Note: the PDK is modified. The flow below ran on IHP SG13G2 with a modified .lib file, in which the cells' delays, pin capacitances and power were randomly rescaled. The results are therefore not those of the original IHP SG13G2. The other PDK files (.lef, .gds, wire RC) are unchanged.

==> config.mk <==
export PLATFORM = ihp-sg13g2
export DESIGN_NAME = i2c_target_responder
export DESIGN_NICKNAME = d
export VERILOG_FILES = /design/src/rtl/i2c_pkg.sv /design/src/rtl/i2c_bus_conditioner.sv /design/src/rtl/i2c_target_responder.sv
export SDC_FILE = /design/constraint.sdc
export NUM_CORES = 1
export LEC_CHECK = 0
export BUFFER_PORTS_ARGS = -buffer_cell sg13g2_buf_2
export CAP_MARGIN = 20
export CORE_MARGIN = 25
export CORE_UTILIZATION = 40
export DETAILED_ROUTE_END_ITERATION = 12
export LIB_FILES = /design/modified/sg13g2_stdcell_typ_1p20V_25C.lib
export PLACE_DENSITY_LB_ADDON = 0.05
export SLEW_MARGIN = 0
export SYNTH_ARGS = -nofsm -noshare
export SYNTH_HDL_FRONTEND = slang
export SYNTH_SLANG_ARGS = --single-unit
==> constraint.sdc <==
create_clock -name clk -period 1.4 [get_ports clk]
set_input_delay 0.21 -clock clk [delete_from_list [all_inputs] [get_ports clk]]
set_output_delay 0.21 -clock clk [all_outputs]
set_load 0.1 [all_outputs]
==> src/rtl/i2c_pkg.sv <==
// ---------------------------------------------------------------------------
// i2c_pkg
// Shared definitions for the I2C target responder that stands in for an
// ADT7420 temperature sensor: the protocol FSM state type, the register map
// addresses and the default 7-bit device address.
// ---------------------------------------------------------------------------
`timescale 1ns/1ps
package i2c_pkg;

  typedef enum logic [3:0] {
    IDLE,
    ADDR,
    ADDR_ACK,
    PTR,
    PTR_ACK,
    WDATA,
    WDATA_ACK,
    RDATA,
    RDATA_MACK,
    IGNORE
  } i2c_state_t;

  localparam logic [7:0] REG_TEMP_MSB = 8'h00;
  localparam logic [7:0] REG_TEMP_LSB = 8'h01;
  localparam logic [7:0] REG_STATUS   = 8'h02;
  localparam logic [7:0] REG_CONFIG   = 8'h03;
  localparam logic [7:0] REG_ID       = 8'h0B;

  localparam logic [6:0] DEFAULT_DEV_ADDR = 7'h48;

endpackage

==> src/rtl/i2c_bus_conditioner.sv <==
// ---------------------------------------------------------------------------
// i2c_bus_conditioner
// Brings the raw SCL/SDA lines into the clk domain and turns them into
// single-cycle bus events.
//
// Ports:
//   clk, rst_n        system clock, asynchronous active-low reset
//   scl_in, sda_in    raw bus lines
//   scl_rise/scl_fall one-cycle SCL edge pulses
//   start/stop        one-cycle START / STOP condition pulses
//   sda_s             conditioned SDA level, used for bit sampling
//
// Build option: define I2C_TARGET_GLITCH_FILTER_EN to insert a 3-sample
// majority filter on both lines after the synchronizer.
// ---------------------------------------------------------------------------
`timescale 1ns/1ps
module i2c_bus_conditioner #(
  parameter int SYNC_STAGES = 2
) (
  input  logic clk,
  input  logic rst_n,
  input  logic scl_in,
  input  logic sda_in,
  output logic scl_rise,
  output logic scl_fall,
  output logic start,
  output logic stop,
  output logic sda_s
);

  logic [SYNC_STAGES-1:0] scl_sync;
  logic [SYNC_STAGES-1:0] sda_sync;
  logic                   scl_f;
  logic                   sda_f;
  logic                   scl_q;
  logic                   sda_q;

  // Synchronizers reset to the idle-high bus level so that leaving reset
  // never looks like an edge or a START.
  always_ff @(posedge clk or negedge rst_n) begin
    if (!rst_n) begin
      scl_sync <= '1;
      sda_sync <= '1;
    end else begin
      scl_sync <= {scl_sync[SYNC_STAGES-2:0], scl_in};
      sda_sync <= {sda_sync[SYNC_STAGES-2:0], sda_in};
    end
  end

`ifdef I2C_TARGET_GLITCH_FILTER_EN
  logic [2:0] scl_hist;
  logic [2:0] sda_hist;

  // Majority of the last three samples: a single-cycle glitch can never win.
  always_ff @(posedge clk or negedge rst_n) begin
    if (!rst_n) begin
      scl_hist <= '1;
      sda_hist <= '1;
      scl_f    <= 1'b1;
      sda_f    <= 1'b1;
    end else begin
      scl_hist <= {scl_hist[1:0], scl_sync[SYNC_STAGES-1]};
      sda_hist <= {sda_hist[1:0], sda_sync[SYNC_STAGES-1]};
      scl_f    <= (scl_hist[0] & scl_hist[1]) | (scl_hist[0] & scl_hist[2]) |
                  (scl_hist[1] & scl_hist[2]);
      sda_f    <= (sda_hist[0] & sda_hist[1]) | (sda_hist[0] & sda_hist[2]) |
                  (sda_hist[1] & sda_hist[2]);
    end
  end
`else
  assign scl_f = scl_sync[SYNC_STAGES-1];
  assign sda_f = sda_sync[SYNC_STAGES-1];
`endif

  always_ff @(posedge clk or negedge rst_n) begin
    if (!rst_n) begin
      scl_q <= 1'b1;
      sda_q <= 1'b1;
    end else begin
      scl_q <= scl_f;
      sda_q <= sda_f;
    end
  end

  // START/STOP need SCL high on both samples, so an SDA change that races an
  // SCL edge is not mistaken for a bus condition.
  assign scl_rise = scl_f & ~scl_q;
  assign scl_fall = ~scl_f & scl_q;
  assign start    = scl_f & scl_q & sda_q & ~sda_f;
  assign stop     = scl_f & scl_q & ~sda_q & sda_f;
  assign sda_s    = sda_f;

endmodule

==> src/rtl/i2c_target_responder.sv <==
// ---------------------------------------------------------------------------
// i2c_target_responder
// I2C target that answers like an ADT7420 temperature sensor, for bring-up
// of the sensor-controller path without the physical part.
//
// Ports:
//   clk, rst_n   system clock (>= 16x SCL), asynchronous active-low reset
//   scl_in       raw SCL
//   sda_in       raw SDA
//   sda_oe       1 = pull SDA low, 0 = release (open drain)
//   a_pins       A1,A0 address select, replaces ADDR_BASE[1:0]
//   temp_value   live temperature word served at 0x00/0x01
//   status_in    value served at 0x02
//   config_reg   R/W register 0x03
//   wr_strobe    one-cycle pulse when config_reg is written
//   busy         high from an addressed START until STOP
//
// Build option: I2C_TARGET_GLITCH_FILTER_EN (see i2c_bus_conditioner).
// ---------------------------------------------------------------------------
`timescale 1ns/1ps
module i2c_target_responder
  import i2c_pkg::*;
#(
  parameter logic [6:0] ADDR_BASE   = DEFAULT_DEV_ADDR,
  parameter logic [7:0] DEVICE_ID   = 8'hCB,
  parameter int         SYNC_STAGES = 2
) (
  input  logic        clk,
  input  logic        rst_n,
  input  logic        scl_in,
  input  logic        sda_in,
  output logic        sda_oe,
  input  logic [1:0]  a_pins,
  input  logic [15:0] temp_value,
  input  logic [7:0]  status_in,
  output logic [7:0]  config_reg,
  output logic        wr_strobe,
  output logic        busy
);

  logic       scl_rise;
  logic       scl_fall;
  logic       start;
  logic       stop;
  logic       sda_s;

  i2c_state_t state;
  logic [3:0] bit_cnt;
  logic [7:0] shreg;
  logic [7:0] tx;
  logic [7:0] pointer;
  logic [7:0] snap_lsb;
  logic [7:0] rd_byte;
  logic       rw;
  logic       mack;

  i2c_bus_conditioner #(
    .SYNC_STAGES(SYNC_STAGES)
  ) u_cond (
    .clk      (clk),
    .rst_n    (rst_n),
    .scl_in   (scl_in),
    .sda_in   (sda_in),
    .scl_rise (scl_rise),
    .scl_fall (scl_fall),
    .start    (start),
    .stop     (stop),
    .sda_s    (sda_s)
  );

  // Register read mux. The MSB of the temperature comes live; the LSB comes
  // from the snapshot taken when the MSB was loaded, so a 2-byte read is
  // coherent.
  always_comb begin
    rd_byte = 8'h00;
    case (pointer)
      REG_TEMP_MSB: rd_byte = temp_value[15:8];
      REG_TEMP_LSB: rd_byte = snap_lsb;
      REG_STATUS:   rd_byte = status_in;
      REG_CONFIG:   rd_byte = config_reg;
      REG_ID:       rd_byte = DEVICE_ID;
      default:      rd_byte = 8'h00;
    endcase
  end

  // Protocol FSM. All SDA changes happen on the cycle after a detected
  // scl_fall, which gives the initiator hold time after SCL goes low.
  always_ff @(posedge clk or negedge rst_n) begin
    if (!rst_n) begin
      state      <= IDLE;
      bit_cnt    <= '0;
      shreg      <= '0;
      tx         <= '0;
      pointer    <= '0;
      snap_lsb   <= '0;
      config_reg <= '0;
      wr_strobe  <= 1'b0;
      busy       <= 1'b0;
      sda_oe     <= 1'b0;
      rw         <= 1'b0;
      mack       <= 1'b1;
    end else begin
      wr_strobe <= 1'b0;

      if (stop) begin
        state   <= IDLE;
        sda_oe  <= 1'b0;
        busy    <= 1'b0;
        bit_cnt <= '0;
      end else if (start) begin
        state   <= ADDR;
        sda_oe  <= 1'b0;
        bit_cnt <= '0;
      end else begin
        // Receive shifting is shared by every state that takes a byte in.
        if (scl_rise && bit_cnt != 4'd8 &&
            (state == ADDR || state == PTR || state == WDATA)) begin
          shreg   <= {shreg[6:0], sda_s};
          bit_cnt <= bit_cnt + 4'd1;
        end

        case (state)
          IDLE, IGNORE: begin
            sda_oe <= 1'b0;
          end

          ADDR: begin
            if (scl_fall && bit_cnt == 4'd8) begin
              bit_cnt <= '0;
              if (shreg[7:1] == {ADDR_BASE[6:2], a_pins}) begin
                sda_oe <= 1'b1;
                busy   <= 1'b1;
                rw     <= shreg[0];
                state  <= ADDR_ACK;
              end else begin
                sda_oe <= 1'b0;
                state  <= IGNORE;
              end
            end
          end

          ADDR_ACK: begin
            if (scl_fall) begin
              if (!rw) begin
                sda_oe  <= 1'b0;
                bit_cnt <= '0;
                state   <= PTR;
              end else begin
                // Releasing the ACK and driving data bit 7 share one cycle.
                tx      <= rd_byte;
                sda_oe  <= ~rd_byte[7];
                bit_cnt <= 4'd1;
                if (pointer == REG_TEMP_MSB) snap_lsb <= temp_value[7:0];
                state   <= RDATA;
              end
            end
          end

          PTR: begin
            if (scl_fall && bit_cnt == 4'd8) begin
              pointer <= shreg;
              sda_oe  <= 1'b1;
              state   <= PTR_ACK;
            end
          end

          PTR_ACK, WDATA_ACK: begin
            if (scl_fall) begin
              sda_oe  <= 1'b0;
              bit_cnt <= '0;
              state   <= WDATA;
            end
          end

          WDATA: begin
            if (scl_fall && bit_cnt == 4'd8) begin
              sda_oe <= 1'b1;
              if (pointer == REG_CONFIG) begin
                config_reg <= shreg;
                wr_strobe  <= 1'b1;
              end
              pointer <= pointer + 8'd1;
              state   <= WDATA_ACK;
            end
          end

          RDATA: begin
            // bit_cnt counts bits already placed on SDA.
            if (scl_fall) begin
              if (bit_cnt == 4'd8) begin
                sda_oe <= 1'b0;
                state  <= RDATA_MACK;
              end else begin
                sda_oe  <= ~tx[6];
                tx      <= {tx[6:0], 1'b0};
                bit_cnt <= bit_cnt + 4'd1;
              end
            end
          end

          RDATA_MACK: begin
            if (scl_rise) begin
              mack    <= sda_s;
              pointer <= pointer + 8'd1;
            end else if (scl_fall) begin
              if (!mack) begin
                tx      <= rd_byte;
                sda_oe  <= ~rd_byte[7];
                bit_cnt <= 4'd1;
                if (pointer == REG_TEMP_MSB) snap_lsb <= temp_value[7:0];
                state   <= RDATA;
              end else begin
                sda_oe <= 1'b0;
                state  <= IGNORE;
              end
            end
          end

          default: begin
            sda_oe <= 1'b0;
            state  <= IDLE;
          end
        endcase
      end
    end
  end

endmodule

==> ihp-sg13g2_excerpts/config.mk <==
# From ihp-sg13g2/config.mk (excerpt)
# The design's config.mk overrides what is set with ?=.
export DONT_USE_CELLS += \
sg13g2_lgcp_1 \
sg13g2_sighold \
sg13g2_slgcp_1 \
sg13g2_dfrbp_2
export CORE_MARGIN ?= 17.5
export PLACE_DENSITY ?= 0.65
export MIN_ROUTING_LAYER    ?= Metal2
export MAX_ROUTING_LAYER    ?= Metal5
==> ihp-sg13g2_excerpts/tech.lef <==
# From ihp-sg13g2/lef/sg13g2_tech.lef (excerpt)
LAYER Metal1
  TYPE ROUTING ;
  DIRECTION HORIZONTAL ;
  PITCH 0.42 ;
  WIDTH 0.16 ;
END Metal1
LAYER Metal2
  TYPE ROUTING ;
  DIRECTION VERTICAL ;
  PITCH 0.48 ;
  WIDTH 0.20 ;
END Metal2
LAYER Metal3
  TYPE ROUTING ;
  DIRECTION HORIZONTAL ;
  PITCH 0.42 ;
  WIDTH 0.20 ;
END Metal3
LAYER Metal4
  TYPE ROUTING ;
  DIRECTION VERTICAL ;
  PITCH 0.48 ;
  WIDTH 0.20 ;
END Metal4
LAYER Metal5
  TYPE ROUTING ;
  DIRECTION HORIZONTAL ;
  PITCH 0.42 ;
  WIDTH 0.20 ;
END Metal5
# From ihp-sg13g2/lef/sg13g2_stdcell.lef (excerpt)
SITE CoreSite
  CLASS CORE ;
  SIZE 0.48 BY 3.78 ;
END CoreSite
==> ihp-sg13g2_excerpts/setRC.tcl <==
# From ihp-sg13g2/setRC.tcl (excerpt)
# Resistance in kohm and capacitance in pF, per um of wire. Final timing uses extracted values instead.
set_layer_rc -layer Metal2 -resistance 2.53519E-03 -capacitance 1.69121E-04
set_layer_rc -layer Metal3 -resistance 1.54329E-03 -capacitance 1.82832E-04
set_layer_rc -layer Metal4 -resistance 6.31424E-04 -capacitance 1.66454E-04
set_layer_rc -layer Metal5 -resistance 6.84051E-04 -capacitance 8.57431E-05
set_wire_rc -signal -resistance 2.07259E-03 -capacitance 1.73072E-04
set_wire_rc -clock -resistance 2.48603E-03 -capacitance 1.44812E-04
==> ihp-sg13g2_excerpts/modified/cells.lib <==
/* Modified .lib (not the original IHP SG13G2 values) */
/* An excerpt, not the whole library; the values are the modified ones that the flow read. It holds,
   for a selection of cell families, the type with the most total area after synthesis of the first
   run. It also covers part of the worst setup path after layout of the first run. Delay tables are
   given for some arcs of that path, cut to the rows and columns near its slews and loads. Where
   several tables fit an arc's edges, the slowest sets its delay; tables that set no delay on this
   path are left out. Further tables are examples, with their first few index points only. Other
   cells, attributes and tables are omitted. */
/* /design/modified/sg13g2_stdcell_typ_1p20V_25C.lib (modified) */
library (sg13g2_stdcell_typ_1p20V_25C) {
  delay_model : table_lookup;
  capacitive_load_unit (1,pf);
  leakage_power_unit : "1pW";
  time_unit : "1ns";
  voltage_unit : "1V";
  nom_voltage : 1.2;
  power_lut_template (POWER_7x7ds1) {
    variable_1 : input_transition_time;
    variable_2 : total_output_net_capacitance;
  }
  lu_table_template (TIMING_DELAY_7x7ds1) {
    variable_1 : input_net_transition;
    variable_2 : total_output_net_capacitance;
  }
  power_lut_template (passive_POWER_7x1ds1) {
    variable_1 : input_transition_time;
  }
  cell (sg13g2_a221oi_1) {
    area : 14.5152;
    cell_leakage_power : 94.7136;
    pin (Y) {
      direction : "output";
      function : "!((A1*A2)+(B1*B2)+C1)";
      timing () {
        related_pin : "A1";
        timing_sense : negative_unate;
        timing_type : combinational;
        cell_rise (TIMING_DELAY_7x7ds1) {
          index_1 ("0.0186, 0.0966, 0.174");
          index_2 ("0.001, 0.0234");
          values ( \
            "0.0683456, 0.196704", \
            "0.0864877, 0.216192", \
            "0.099079, 0.230882" \
          );
        }
      }
    }
    pin (A1) {
      direction : "input";
      capacitance : 0.00287755;
    }
    pin (A2) {
      direction : "input";
      capacitance : 0.0029124;
    }
    pin (B1) {
      direction : "input";
      capacitance : 0.00283679;
    }
    pin (B2) {
      direction : "input";
      capacitance : 0.00292997;
    }
    pin (C1) {
      direction : "input";
      capacitance : 0.00277022;
    }
  }
  cell (sg13g2_and2_1) {
    area : 9.072;
    cell_leakage_power : 88.0704;
    pin (X) {
      direction : "output";
      function : "(A*B)";
      timing () {
        related_pin : "A";
        timing_sense : positive_unate;
        timing_type : combinational;
        cell_rise (TIMING_DELAY_7x7ds1) {
          index_1 ("0.0186, 0.0966");
          index_2 ("0.001, 0.0234, 0.039");
          values ( \
            "0.0550269, 0.112118, 0.148392", \
            "0.0817444, 0.139643, 0.175854" \
          );
        }
      }
    }
    pin (A) {
      direction : "input";
      capacitance : 0.0021866;
    }
    pin (B) {
      direction : "input";
      capacitance : 0.00218106;
    }
  }
  cell (sg13g2_buf_1) {
    area : 7.2576;
    cell_leakage_power : 62.8807;
    pin (X) {
      direction : "output";
      function : "A";
      timing () {
        related_pin : "A";
        timing_sense : positive_unate;
        timing_type : combinational;
        cell_fall (TIMING_DELAY_7x7ds1) {
          index_1 ("0.0966, 0.174, 0.3294");
          index_2 ("0.039, 0.0648");
          values ( \
            "0.141668, 0.18762", \
            "0.158818, 0.204892", \
            "0.183642, 0.229767" \
          );
        }
      }
    }
    pin (A) {
      direction : "input";
      capacitance : 0.00226339;
    }
  }
  cell (sg13g2_dfrbpq_1) {
    area : 48.9888;
    cell_leakage_power : 408.413;
    pin (Q) {
      direction : "output";
      function : "IQ";
      timing () {
        related_pin : "CLK";
        timing_sense : non_unate;
        timing_type : rising_edge;
        cell_rise (TIMING_DELAY_7x7ds1) {
          index_1 ("0.0186, 0.0966, 0.174");
          index_2 ("0.001, 0.0234");
          values ( \
            "0.14537, 0.206047", \
            "0.180311, 0.241523", \
            "0.204183, 0.265283" \
          );
        }
      }
    }
    pin (CLK) {
      direction : "input";
      capacitance : 0.00332362;
      internal_power () {
        rise_power (passive_POWER_7x1ds1) {
          index_1 ("0.0186, 0.0966, 0.174");
          values ( \
            "0.0124829, 0.0120464, 0.0120762" \
          );
        }
      }
    }
    pin (D) {
      direction : "input";
      capacitance : 0.00170354;
    }
    pin (RESET_B) {
      direction : "input";
      capacitance : 0.00610399;
    }
    ff (IQ,IQN) {
      clear : "RESET_B'";
      clocked_on : "CLK";
      next_state : "D";
    }
  }
  cell (sg13g2_inv_1) {
    area : 5.4432;
    cell_leakage_power : 52.2927;
    pin (Y) {
      direction : "output";
      function : "!(A)";
      timing () {
        related_pin : "A";
        timing_sense : negative_unate;
        timing_type : combinational;
        cell_rise (TIMING_DELAY_7x7ds1) {
          index_1 ("0.0186, 0.0966, 0.174");
          index_2 ("0.001, 0.0234, 0.039");
          values ( \
            "0.013984, 0.0577299, 0.0871332", \
            "0.0270867, 0.0866177, 0.117193", \
            "0.0336323, 0.1095, 0.143641" \
          );
        }
      }
    }
    pin (A) {
      direction : "input";
      capacitance : 0.0031542;
    }
  }
  cell (sg13g2_mux2_1) {
    area : 18.144;
    cell_leakage_power : 246.339;
    pin (X) {
      direction : "output";
      function : "(!S*A0)+(S*A1)";
      timing () {
        related_pin : "S";
        timing_sense : negative_unate;
        timing_type : combinational;
        when : "(A0 * !A1)";
        cell_rise (TIMING_DELAY_7x7ds1) {
          index_1 ("0.0966, 0.174");
          index_2 ("0.001, 0.0234");
          values ( \
            "0.135465, 0.19857", \
            "0.154311, 0.217393" \
          );
        }
      }
      internal_power () {
        related_pin : "S";
        rise_power (POWER_7x7ds1) {
          index_1 ("0.0186, 0.0966, 0.174");
          index_2 ("0.001, 0.0234");
          values ( \
            "0.00934907, 0.00974109", \
            "0.00925499, 0.00962713", \
            "0.00922286, 0.00952207" \
          );
        }
      }
    }
    pin (A0) {
      direction : "input";
      capacitance : 0.00330885;
    }
    pin (A1) {
      direction : "input";
      capacitance : 0.00343269;
    }
    pin (S) {
      direction : "input";
      capacitance : 0.00600987;
    }
  }
  cell (sg13g2_nand3_1) {
    area : 9.072;
    cell_leakage_power : 47.9516;
    pin (Y) {
      direction : "output";
      function : "!(A*B*C)";
    }
    pin (A) {
      direction : "input";
      capacitance : 0.00313895;
    }
    pin (B) {
      direction : "input";
      capacitance : 0.00328034;
    }
    pin (C) {
      direction : "input";
      capacitance : 0.0032473;
    }
  }
  cell (sg13g2_nand4_1) {
    area : 10.8864;
    pin (Y) {
      direction : "output";
      function : "!(A*B*C*D)";
      timing () {
        related_pin : "B";
        timing_sense : negative_unate;
        timing_type : combinational;
        cell_fall (TIMING_DELAY_7x7ds1) {
          index_1 ("0.0966, 0.174");
          index_2 ("0.001, 0.0234, 0.039");
          values ( \
            "0.0883651, 0.255915, 0.367785", \
            "0.105138, 0.283551, 0.396244" \
          );
        }
      }
    }
    pin (A) {
      direction : "input";
      capacitance : 0.00312942;
    }
    pin (B) {
      direction : "input";
      capacitance : 0.00328127;
    }
    pin (C) {
      direction : "input";
      capacitance : 0.00330169;
    }
    pin (D) {
      direction : "input";
      capacitance : 0.00326928;
    }
  }
  cell (sg13g2_nor2_1) {
    area : 7.2576;
    cell_leakage_power : 70.485;
    pin (Y) {
      direction : "output";
      function : "!(A+B)";
    }
    pin (A) {
      direction : "input";
      capacitance : 0.00294946;
    }
    pin (B) {
      direction : "input";
      capacitance : 0.00283149;
    }
  }
  cell (sg13g2_nor2b_1) {
    area : 9.072;
    pin (Y) {
      direction : "output";
      function : "!(A+!B_N)";
      timing () {
        related_pin : "B_N";
        timing_sense : positive_unate;
        timing_type : combinational;
        cell_rise (TIMING_DELAY_7x7ds1) {
          index_1 ("0.0186, 0.0966");
          index_2 ("0.001, 0.0234");
          values ( \
            "0.0675772, 0.191007", \
            "0.0991033, 0.222766" \
          );
        }
      }
    }
    pin (A) {
      direction : "input";
      capacitance : 0.00283578;
    }
    pin (B_N) {
      direction : "input";
      capacitance : 0.00219795;
    }
  }
  cell (sg13g2_o21ai_1) {
    area : 9.072;
    cell_leakage_power : 64.5864;
    pin (Y) {
      direction : "output";
      function : "!((A1+A2)*B1)";
      timing () {
        related_pin : "A1";
        timing_sense : negative_unate;
        timing_type : combinational;
        cell_rise (TIMING_DELAY_7x7ds1) {
          index_1 ("0.0186, 0.0966, 0.174");
          index_2 ("0.001, 0.0234");
          values ( \
            "0.0347576, 0.116286", \
            "0.0495811, 0.133137", \
            "0.0592197, 0.147558" \
          );
        }
      }
      internal_power () {
        related_pin : "B1";
        rise_power (POWER_7x7ds1) {
          index_1 ("0.0186, 0.0966");
          index_2 ("0.001, 0.0234");
          values ( \
            "0.00157079, 0.00204713", \
            "0.00142854, 0.00182821" \
          );
        }
      }
    }
    pin (A1) {
      direction : "input";
      capacitance : 0.00316926;
    }
    pin (A2) {
      direction : "input";
      capacitance : 0.00314016;
    }
    pin (B1) {
      direction : "input";
      capacitance : 0.00301705;
    }
  }
  cell (sg13g2_or2_1) {
    area : 9.072;
    cell_leakage_power : 99.9586;
    pin (X) {
      direction : "output";
      function : "(A+B)";
      timing () {
        related_pin : "A";
        timing_sense : positive_unate;
        timing_type : combinational;
        cell_rise (TIMING_DELAY_7x7ds1) {
          index_1 ("0.0186, 0.0966");
          index_2 ("0.001, 0.0234");
          values ( \
            "0.0315654, 0.068511", \
            "0.052377, 0.0896157" \
          );
        }
      }
    }
    pin (A) {
      direction : "input";
      capacitance : 0.00283906;
    }
    pin (B) {
      direction : "input";
      capacitance : 0.00264169;
    }
  }
  cell (sg13g2_xnor2_1) {
    area : 14.5152;
    cell_leakage_power : 185.029;
    pin (Y) {
      direction : "output";
      function : "!(A^B)";
      timing () {
        related_pin : "A";
        timing_sense : non_unate;
        timing_type : combinational;
        cell_rise (TIMING_DELAY_7x7ds1) {
          index_1 ("0.0186, 0.0966, 0.174");
          index_2 ("0.001, 0.0234");
          values ( \
            "0.0397092, 0.136083", \
            "0.0598146, 0.159566", \
            "0.0723045, 0.179848" \
          );
        }
      }
    }
    pin (A) {
      direction : "input";
      capacitance : 0.00567801;
    }
    pin (B) {
      direction : "input";
      capacitance : 0.00513919;
    }
  }
}
Results with the modified .lib:
# Word-level counts from Yosys, hierarchy flattened
# Cells that the tools add are included.
[op_classes]
add_sub_neg = 2
n_eq_ne = 38
muxes = 72
bitwise = 15
reduce_logical = 26
[op_table]
columns = ["cell", "count"]
rows = [
  ["2-to-1 mux 4 bit", 24],
  ["2-to-1 mux 8 bit", 9],
  ["2-to-1 mux 7 bit", 7],
  ["one-hot mux 8 bit (5 select lines)", 1],
  ["one-hot mux 4 bit (8 select lines)", 1],
  ["!= test 4 bit (second input constant)", 7],
  ["2-to-1 mux 1 bit", 24],
  ["one-hot mux 8 bit (3 select lines)", 1],
  ["one-hot mux 7 bit (3 select lines)", 1],
  ["one-hot mux 4 bit (5 select lines)", 1],
  ["AND reduction 10 bit", 2],
  ["equality test 4 x 3 -> 1 bit (second input constant)", 4],
  ["equality test 8 x 2 -> 1 bit (second input constant)", 2],
  ["!= test 2 bit (second input constant)", 8],
  ["one-hot mux 8 bit (2 select lines)", 1],
  ["equality test 4 bit (second input constant)", 3],
  ["!= test 4 x 3 -> 1 bit (second input constant)", 3],
  ["AND reduction 5 bit", 2],
  ["adder 8 x 1 -> 8 bit (second input constant)", 1],
  ["equality test 4 x 2 -> 1 bit (second input constant)", 2],
  ["equality test 8 x 1 -> 1 bit (second input constant)", 1],
  ["equality test 8 x 4 -> 1 bit (second input constant)", 1],
  ["logical NOT 8 bit", 1],
  ["NOT 1 bit", 8],
  ["other kinds (20)", 38],
]
[word_totals]
ff_bits = 58
inputBits = 30
output_inout_bits = 11
wordCells = 169

# Longest topological paths before layout
# Gate-level depths: netlist of the first run.
[depth]
word_depth = 11
ltp_mapped = 8
ltp_nobuf = 5

# Cells and area by module
# From an unflattened synthesis of the first run, not the netlist that was laid out.
[hier_totals]
cells_unflattened = 357
area_unflattened_um2 = 6019.8
[modules_own_cells]
columns = ["mod", "instances", "cells_each", "area_each_um2", "seq_area_each_um2"]
rows = [
  ["i2c_target_responder", 1, 343, 5642.4, 2547.4],
  ["i2c_bus_conditioner", 1, 14, 377.4, 293.9],
]

# Worst setup path after synthesis of the first run
# No wires, ideal clock.
[synth_path]
path_kind = "flip-flop to flip-flop"
from = "register state[0]"
to = "register shreg[2]"
setup_time_ns = 0.113
t_arrival_ns = 0.959
required_time_ns = 1.287
path_slack_ns = 0.328
path_stages_with_launch = 7
path_buffers = 2
period_less_slack_ns = 1.072
cell_sequence = "dfrbpq_1 buf_8 nor2b_2 nand4_1 nor2_2 buf_8 mux2_1"
[synth_via]
elab_chain_cells = 5
elab_cells_between_ends = 7
classes_between = "3 x eq/ne; 4 x reduce/logical"
[synth_rtl]
columns = ["element", "line", "rtl"]
rows = [
  ["start: declaration", "i2c_target_responder.sv:47", "i2c_state_t state;"],
  ["start signal: assignment", "i2c_target_responder.sv:90", "state <= IDLE;"],
  ["start signal: assignment", "i2c_target_responder.sv:106", "state <= IDLE;"],
  ["start signal: assignment", "i2c_target_responder.sv:111", "state <= ADDR;"],
  ["equality test 4 x 1 -> 1 bit or equality test 4 x 2 -> 1 bit (tied branches)", "i2c_target_responder.sv:117", "(state == ADDR || state == PTR || state == WDATA)) begin"],
  ["logical OR 1 bit", "i2c_target_responder.sv:117", ""],
  ["logical OR 1 bit *", "i2c_target_responder.sv:117", ""],
  ["logical AND 1 bit *", "i2c_target_responder.sv:116", "if (scl_rise && bit_cnt != 4'd8 &&"],
  ["AND reduction 3 bit (no source line) *", "-", ""],
  ["end signal: assignment", "i2c_target_responder.sv:118", "shreg <= {shreg[6:0], sda_s};"],
  ["end: declaration", "i2c_target_responder.sv:49", "logic [7:0] shreg;"],
]
# Mark *: on every way between the ends. The rest lies on a longest branch, timed or not.
# A chain may end at the register's enable or synchronous reset.

# Worst setup path in the final report of the first run
[layout_path]
from = "register bit_cnt[3]"
to = "register config_reg[1]"
[layout_via]
elab_chain_cells = 3
[layout_rtl]
columns = ["element", "line", "rtl"]
rows = [
  ["start: declaration", "i2c_target_responder.sv:48", "logic [3:0] bit_cnt;"],
  ["start signal: assignment", "i2c_target_responder.sv:119", "bit_cnt <= bit_cnt + 4'd1;"],
  ["start signal: assignment", "i2c_target_responder.sv:196", "bit_cnt <= bit_cnt + 4'd1;"],
  ["equality test 4 bit", "i2c_target_responder.sv:176", "if (scl_fall && bit_cnt == 4'd8) begin"],
  ["logical AND 1 bit", "i2c_target_responder.sv:176", ""],
  ["AND reduction 5 bit (no source line)", "-", ""],
  ["end signal: assignment", "i2c_target_responder.sv:179", "config_reg <= shreg;"],
  ["end: declaration", "i2c_target_responder.sv:36", "output logic [7:0] config_reg,"],
]
# Every way passes these cells.

# Cells and area after synthesis of the first run, for the excerpt's cell types
[synth_cell_usage]
columns = ["cell", "count", "area_um2"]
rows = [
  ["dfrbpq_1", 58, 2841.4],
  ["mux2_1", 36, 653.2],
  ["o21ai_1", 38, 344.7],
  ["a221oi_1", 12, 174.2],
  ["nand3_1", 18, 163.3],
  ["inv_1", 25, 136.1],
  ["nor2_1", 17, 123.4],
  ["buf_1", 15, 108.9],
  ["nor2b_1", 10, 90.7],
  ["or2_1", 10, 90.7],
  ["nand4_1", 8, 87.1],
  ["and2_1", 8, 72.6],
  ["xnor2_1", 3, 43.5],
  ["types not in the excerpt (18)", 102, 1133.6],
  ["all cells", 360, 6063.3],
]

# Slew, load and delay along the final worst setup path of the first run
# Extracted parasitics: loads include the wires, and delays are computed at the effective capacitance, not at the whole load.
[layout_launch]
path_kind = "flip-flop to flip-flop"
launch_clock_arrival_ns = 0.2590
[layout_path_arcs]
columns = ["cell", "pins", "edge_in_out", "wire_delay_in_ns", "input_slew_ns", "fanout", "output_load_pF", "cell_delay_ns"]
rows = [
  ["dfrbpq_1", "CLK to Q", "rise to rise", 0.0000, 0.0256, 5, 0.0165, 0.1905],
  ["nor2b_1", "B_N to Y", "rise to rise", 0.0001, 0.0698, 2, 0.0072, 0.1223],
  ["nand2_1", "A to Y", "rise to fall", 0.0000, 0.0737, 4, 0.0287, 0.1591],
  ["nor2_1", "A to Y", "fall to rise", 0.0007, 0.1558, 3, 0.0127, 0.1444],
  ["nand4_1", "B to Y", "rise to fall", 0.0001, 0.1226, 1, 0.0068, 0.1380],
  ["buf_1", "A to X", "fall to fall", 0.0001, 0.1092, 8, 0.0639, 0.1875],
  ["mux2_1", "S to X", "fall to rise", 0.0018, 0.1615, 1, 0.0036, 0.1586],
]
[layout_path_end]
t_arrival_ns = 1.3623
required_time_ns = 1.5496
path_slack_ns = 0.1873

Results with the modified .lib:
==> metrics, run 1 <==
startpoint types=register; NumNets Final=467; n_diodes=0; GPL Wtd Cong=0.490; pin count of the biggest net entering global routing=17; Worst EP arrival=1.36 ns; dpl hpwl=10.0 mm; tap cells=0; Area Overhead vs Synth=15.5%; vias in the first global route=3022; clock root cell=buf_4; Pleak=439 nW; TritonCTS clock tree=built; relative slew slack=0.906; CP top delay family=simple AND/OR/NAND/NOR gates; Synth Register Bits=58; total gr overflow=0; worst skew pair latency=0.26 ns; top post-synthesis cells by count=dfrbpq_1, o21ai_1, mux2_1, inv_1, nand2_1; total placed cells including tap cells=418; CTS Buf Count=17; # clock sinks=58; max-fanout violation count=1; CP endpoint kind=register; average size of a mapped cell=16.8 sq um; Max-Cap Viols=0; Largest stage delay, worst path=0.19 ns; postcts setup bufs=0; most frequent cell after synthesis=dfrbpq_1; WS Path Type=register to register; final hold violations=0; post-synth top area cell=dfrbpq_1; core region area=14800 sq um; Mapped Nets=390; Tightest Pin Transition=0.236 ns; TNS Setup=0 ns; status=finished, violations left; Starting Density=0.410; row count=32; # fillers=894; worst min path class=input port to register; largest cells by area after synthesis=dfrbpq_1, mux2_1, o21ai_1; maximum clock path buffer count=2; Hold WS=0.0365 ns; first-pass GRT wire length=20.1 mm; CTS H-tree depth=4; buffer and inverter count on the worst path=1; drt drc=0; ratio of cells with drive above 1 in the final layout=0.161; Antenna Nets Post-Route=0; unrepaired setup endpoints after global routing=false; CP max FO=8; Pwr Density=987 nW/um^2; clock slew at reported path FFs=0.03 ns; die area=30000 sq um; io pins=41; width of the die=173 um; fmax=825 MHz; top_reg_cell synth=dfrbpq_1; Final Max Tran Viols=0; placed cell area=6530 sq um; GRT Resource Usage Total=0.0594; Die Y=173 um; Post-Syn Instances=360; Setup violations, final=0; worst endpoint required time=1.55 ns; Period Utilization, post-route=0.866; Cell Chain, Critical Path=nor2b_1 -> nand2_1 -> nor2_1 -> nand4_1 -> buf_1 -> mux2_1; top-area cell type share of the netlist area=0.469; vias=2875; Final Cell Area=7010 sq um; drt wl/cell=29.0 um; Final Instance Count excl. Fillers=441; violated checks=max-fanout violations; Routed WL=12.8 mm; CTS resizes=0; number of port buffers=40; Cell variety after synth=31; slowest cell on the critical path=dfrbpq_1; Tmin final=1.21 ns; Vias/cell=6.52; drt first pass iters=4; Synthesis Warnings=1; hold buffers post-CTS=0; peak supply drop=7790 uV; skew final=0.00355 ns; initial antenna violation count=0; Final Power=6.91 mW; synthesized area=6060 sq um; initial DRC count=174; sequential fraction of the synthesis area=0.469
[metrics by stage]
step,util,worst slack (ns)
after floorplan,-,0.328
after global placement,0.441,0.185
after detailed placement,0.441,0.161
after CTS,0.473,0.134
after global routing,0.473,0.0395
final,0.473,0.187
[final timing paths]
path                       depth (start not counted)          startpoint                  to  slack, ns
setup reg to reg                                   6          bit_cnt[3]       config_reg[1]       0.19
hold / removal                                     2              sda_in  u_cond.sda_sync[0]       0.04
hold reg to reg                                    0  u_cond.sda_sync[0]  u_cond.sda_sync[1]       0.18
max in group asynchronous                          3               rst_n          pointer[0]       0.89
setup / recovery                                   6          bit_cnt[3]       config_reg[1]       0.19
min in group asynchronous                          1               rst_n            shreg[2]       0.13
[report_power, final]
part           internal (mW)  total [mW]  switching, mW
sequential              3.22        3.52          0.301
combinational          0.736        1.74           1.00
clock                   1.10        1.65          0.549
[logic make-up after synthesis]
logic type | share of synthesized area
mux | 0.133
xor+xnor | 0.00958
buf+inv | 0.0557
compound gates | 0.141
flops | 0.469
simple gates | 0.192
[cells in the final DEF, fill, tap and decap left out, drive strengths merged]
cell type,instances
or4,1
nor3,9
a21oi,18
nand2b,8
dfrbpq,58
nor4,5
xor2,1
buf,103
nor2,18
xnor2,3
a221oi,12
o21ai,38
nand4,8
and4,3
a22oi,10
mux2,36
nand3,18
nor2b,11
and3,3
nand3b,2
or2,10
and2,8
nand2,22
mux4,4
a21o,5
or3,2
inv,25
[worst register-to-register path, delay by kind of cell, from the launching register on]
family,cells,stage delay (ns)
and+or+nand+nor,4,0.57
DFF,1,0.19
buffers and inverters,1,0.19
muxes,1,0.16
[layout make-up]
class | count | area [sq um] | area share
multi-input cells | 255 | 2880 | 0.412
flip-flops and latches | 58 | 2840 | 0.406
repair buffers | 80 | 664 | 0.0948
clock buffers | 23 | 479 | 0.0684
inverters | 25 | 136 | 0.0194
[routing by layer]
metal	share of wire	vias to the layer above	GRT usage	routed length, um
Metal1	-	1497	-	-
Metal2	0.52	1323	0.146	6670
Metal3	0.45	55	0.0962	5730
Metal4	0.030	0	0.000730	380
Metal5	0	-	0	0
Power figures use the tool's default switching activity.
==> run 2, diff against run 1 <==
PLACE_DENSITY = 0.6   (was unset)
PLACE_DENSITY_LB_ADDON = unset   (was 0.05)
clock period = 1.3 ns   (was 1.4 ns; I/O delays follow)
Results with the modified .lib:
==> run 2 against run 1 <==
The run still ends with max-fanout violations unresolved. Sequential cell count did not move. Wire length down 1.8%. Via count grew 1.7%. Maximum frequency grew 5.8%. Register-to-register slack worse by 0.03 ns. Sequential share of layout area is 0.51 points lower. Non-clock buffer count rose by 8. Worst hold slack improved by 0.074 ns. Cell area grew 1.3%. Critical path depth unchanged. First-iteration DRC count rose by 17%.
==> metrics, run 2 (synthesis results as in run 1) <==
initial DRC count=203 (+17%); Setup WS pre-CTS=0.181 ns (+0.0191 ns); Pwr Density=1050 nW/um^2 (+6.8%); most common cell after layout, fill and taps aside=dfrbpq_1; Vias/cell=6.51 (-0.14%); R2R depth=6 (unchanged); drt wl/cell=27.9 um (-3.5%); Tmin final=1.15 ns (-0.0668 ns); vias=2923 (+1.7%); WS Path Type=register to register; pin count of the biggest net entering global routing=17 (unchanged); Max-Cap Viols=0 (unchanged); startpoint types=register; tap cells=0 (unchanged); total gr overflow=0 (unchanged); Antenna Nets Post-Route=0 (unchanged); skew final=0.00380 ns (+0.000249 ns); Area Overhead vs Synth=17.0%; clock slew at reported path FFs=0.03 ns (about the same); total placed cells including tap cells=424 (+1.4%); hold buffers post-CTS=0 (unchanged); Cell Chain, Critical Path=buf_1 -> inv_1 -> o21ai_1 -> and2_1 -> mux2_1 -> a22oi_1; GRT Resource Usage Total=0.0580 (-0.00138); vias in the first global route=3065 (+1.4%); initial antenna violation count=0 (unchanged); maximum clock path buffer count=2 (unchanged); relative slew slack=0.899 (-0.00677); Final Power=7.47 mW (+8.2%); Tightest Pin Transition=0.253 ns (+0.0170 ns); ratio of cells with drive above 1 in the final layout=0.156 (-0.00510); first-pass GRT wire length=20.0 mm (-0.57%); # clock sinks=58 (unchanged); postcts setup bufs=0 (unchanged); Die Y=173 um (unchanged); fin util=0.479 (+0.00600); Pleak=435 nW (-0.93%); io pins=41 (unchanged); R2R Setup Slk=0.15 ns (-0.03 ns); n_diodes=0 (unchanged); worst endpoint required time=1.44 ns (-0.11 ns); slowest cell on the critical path=dfrbpq_1; dpl hpwl=9.91 mm (-0.88%); most frequent cells in the layout=dfrbpq_1, buf_2, buf_1; width of the die=173 um (unchanged); CP endpoint kind=register; TNS Setup=0 ns (unchanged); max-fanout violation count=1 (unchanged); footprint of the multi-input gates=2880 sq um (unchanged); Min-Delay Path Depth=2 (unchanged); CP max FO=8 (unchanged); register area=2840 sq um (unchanged); GPL Wtd Cong=0.453 (-7.6%); drt drc=0 (unchanged); final hold violations=0 (unchanged); CTS H-tree depth=4 (unchanged); violated checks=max-fanout violations; TritonCTS clock tree=built; CTS Buf Count=17 (unchanged); worst skew pair latency=0.25 ns (about the same); CTS resizes=0 (unchanged); Final Max Tran Viols=0 (unchanged); clock root cell=buf_4; Largest stage delay, worst path=0.23 ns (+0.04 ns); # fillers=890 (-0.45%); die area=30000 sq um (unchanged); unrepaired setup endpoints after global routing=false; drt first pass iters=4 (unchanged); peak supply drop=9620 uV (+24%); core region area=14800 sq um (unchanged); worst min path class=input port to register; number of port buffers=40 (unchanged); Setup violations, final=0 (unchanged); Routed WL=12.5 mm (-1.8%); fmax=873 MHz (+5.8%); Final Instance Count excl. Fillers=449 (+1.8%); setup ws final=0.154 ns (-0.0332 ns); row count=32 (unchanged); NumNets Final=475 (+1.7%); Starting Density=0.410 (unchanged); status=finished, violations left; Period Utilization, post-route=0.881 (+0.0152); Worst EP arrival=1.29 ns (-0.07 ns)
run 2: worst max-delay path, delay by kind of cell, from the launching register on:
kind            cells  cell delay, ns
buf+inv             2            0.18
simple gates        1            0.22
flops               1            0.23
mux                 1            0.18
compound gates      2            0.23
run 2: area by class of cell:
cell class,count,share of cell area
Timing Repair Buffer,88,0.106
Multi-Input combinational cell,255,0.407
Clock buffer,23,0.0675
Inverter,25,0.0192
Sequential cell,58,0.401
run 2: routing by layer:
layer,GRT usage,up-vias,wire length [um]
Metal3,0.0878,69,5140
Metal1,-,1517,-
Metal5,0,-,0
Metal2,0.151,1337,7030
Metal4,0,0,381
run 2: final timing paths:
path,from,end
min in group asynchronous,rst_n,u_cond.scl_sync[0]
max reg2reg,state[3],pointer[5]
max,state[3],pointer[5]
max in group asynchronous,rst_n,config_reg[4]
min,temp_value[3],snap_lsb[3]
min reg2reg,u_cond.sda_sync[0],u_cond.sda_sync[1]
run 2: where the power goes:
part,switching (mW),internal (mW)
logic,1.10,0.818
registers,0.317,3.47
clock network,0.589,1.18
total,2.00,5.47
run 2: per-stage QoR:
stage	area, sq um	hold slack [ns]
2_1_floorplan	6060	0.171
3_3_place_gp	6580	0.172
3_5_place_dp	6580	0.172
4_1_cts	7060	0.0112
5_1_grt	7090	0.0842
6_report	7090	0.111
==> run 3, diff against run 2 <==
clock period = 1.17 ns   (was 1.3 ns; I/O delays follow)
Results with the modified .lib:
==> run 3 against run 2 <==
The flow still finishes with violations (max-fanout violations). Sequential share of layout area decreased by 0.47 points. Setup slack got worse by 0.065 ns. Via count increased by 1.9%. Clock skew increased by 0.00092 ns. Combinational power increased by 16%. Sequential cell count unchanged. Largest cell class unchanged.
==> metrics, run 3 (synthesis results as in run 1) <==
r2r startpoint=state[0]; Largest stage delay, worst path=0.25 ns (+0.02 ns); Final Max Tran Viols=0 (unchanged); vias in the first global route=2988 (-2.5%); Die Y=173 um (unchanged); Hold WS=0.0857 ns (-0.0250 ns); GRT Resource Usage Total=0.0587 (+0.000706); worst min path class=input port to register; sequential group share of total power=0.503 (-0.004); startpoint types=register; Max-Cap Viols=0 (unchanged); ratio of cells with drive above 1 in the final layout=0.165 (+0.00893); TNS Setup=0 ns (unchanged); peak supply drop=10900 uV (+13%); io pins=41 (unchanged); vias=2979 (+1.9%); number of port buffers=40 (unchanged); worst skew pair latency=0.26 ns (about the same); Int Power=6.14 mW (+12%); maximum clock path buffer count=2 (unchanged); CP top delay family=simple AND/OR/NAND/NOR gates; TritonCTS clock tree=built; CP endpoint kind=register; first-pass GRT wire length=20.0 mm (+0.26%); final hold violations=0 (unchanged); most common cell after layout, fill and taps aside=dfrbpq_1; Area Overhead vs Synth=18.4%; buffer and inverter count on the worst path=2 (unchanged); # fillers=874 (-1.8%); Cell Chain, Critical Path=nor2b_2 -> nand4_1 -> buf_2 -> buf_1 -> o21ai_1 -> a21oi_1 -> nor4_1; Pwr Density=1170 nW/um^2 (+11%); CTS Buf Count=17 (unchanged); Sw Share=0.270 (+0.00236); Pleak=432 nW (-0.69%); GPL Wtd Cong=0.451 (-0.31%); tap cells=0 (unchanged); max-fanout violation count=1 (unchanged); width of the die=173 um (unchanged); CTS resizes=0 (unchanged); Vias/cell=6.55 (+0.57%); drt first pass iters=4 (unchanged); worst endpoint required time=1.29 ns (-0.15 ns); relative slew slack=0.915 (+0.0159); status=finished, violations left; HP Start=temp_value[4]; Tmin final=1.08 ns (-0.0653 ns); drt drc=0 (unchanged); Hold Path Sink=snap_lsb[4]; NumNets Final=481 (+1.3%); most frequent cells in the layout=dfrbpq_1, buf_2, buf_1; skew final=0.00472 ns (+0.000924 ns); clock root cell=buf_4; Worst EP arrival=1.20 ns (-0.09 ns); n_diodes=0 (unchanged); core region area=14800 sq um (unchanged); row count=32 (unchanged); CTS H-tree depth=4 (unchanged); Tightest Pin Transition=0.213 ns (-0.0400 ns); Setup violations, final=0 (unchanged); Min-Delay Path Depth=2 (unchanged); violated checks=max-fanout violations; clock slew at reported path FFs=0.02 ns (about the same); CP max FO=8 (unchanged); die area=30000 sq um (unchanged); drt wl/cell=28.5 um (+1.8%); initial antenna violation count=0 (unchanged); unrepaired setup endpoints after global routing=false; pin count of the biggest net entering global routing=17 (unchanged); combinational share of power=0.264 (+0.008); Routed WL=12.9 mm (+3.2%); Clk pwr share=0.234 (-0.003); R2R depth=7 (+1); Period Utilization, post-route=0.924 (+0.0422); WS Path Type=register to register; fmax=925 MHz (+6.0%); dpl hpwl=10.3 mm (+3.6%); net load switching power=2.28 mW (+14%); Final Instance Count excl. Fillers=455 (+1.3%); r2r endpoint=bit_cnt[3]; # clock sinks=58 (unchanged); total gr overflow=0 (unchanged); slowest cell on the critical path=dfrbpq_1; R2R Setup Slk=0.09 ns (-0.06 ns); Antenna Nets Post-Route=0 (unchanged); initial DRC count=191 (-5.9%); Starting Density=0.410 (unchanged); total placed cells including tap cells=427 (+0.71%)
[run 3: layout make-up]
cell class / instances / area (sq um) / area share
Timing Repair Buffer: 94 / 836 / 0.117
Clock buffer: 23 / 479 / 0.0667
Multi-Input combinational cell: 255 / 2880 / 0.402
Sequential cell: 58 / 2840 / 0.396
Inverter: 25 / 136 / 0.0190
[run 3: worst max-delay path by stage]
stage	startpoint	cells after the start	endpoint
global placement	state[0]	7	pointer[4]
CTS	state[0]	7	pointer[4]
finish	state[0]	7	bit_cnt[3]
global route	u_cond.scl_sync[1]	6	bit_cnt[3]
detailed placement	state[0]	7	pointer[4]
floorplan	state[0]	6	shreg[2]
[run 3: per-stage QoR]
stage	area (sq um)	util	worst slack, ns	total power, mW
finish	7180	0.485	0.0894	8.42
global route	7180	0.485	0.00296	8.82
CTS	7150	0.483	0.0388	8.42
detailed placement	6640	0.449	0.0449	6.43
global placement	6640	0.449	0.0416	6.42
floorplan	6060	-	0.0985	5.74
[run 3: layer usage]
layer / vias up / track usage / routed length [um]
Metal4: 2 / 0 / 319
Metal1: 1529 / - / -
Metal5: - / 0 / 23
Metal3: 66 / 0.0867 / 5340
Metal2: 1382 / 0.156 / 7270
[run 3: worst register-to-register path, stage delays in order, from the launching register on]
cell      delay [ns]
dfrbpq_1        0.25
nor2b_2         0.16
nand4_1         0.09
buf_2           0.08
buf_1           0.09
o21ai_1         0.09
a21oi_1         0.05
nor4_1          0.14
[run 3: what timing repair did]
| item | CTS | global route |
|---|---|---|
| hold endpoints to repair | 2 | 0 |
| hold buffers | 2 | 0 |
| setup buffers | 0 | 3 |
| endpoints found under the setup margin | 0 | 13 |
[run 3: power by group through the flow]
stage,clock network (mW),registers [mW],logic (mW)
6_report,1.97,4.23,2.22
3_5_place_dp,0,4.25,2.19
4_1_cts,1.99,4.23,2.20
3_3_place_gp,0,4.24,2.17
5_1_grt,2.09,4.28,2.44
2_1_floorplan,0,4.14,1.60
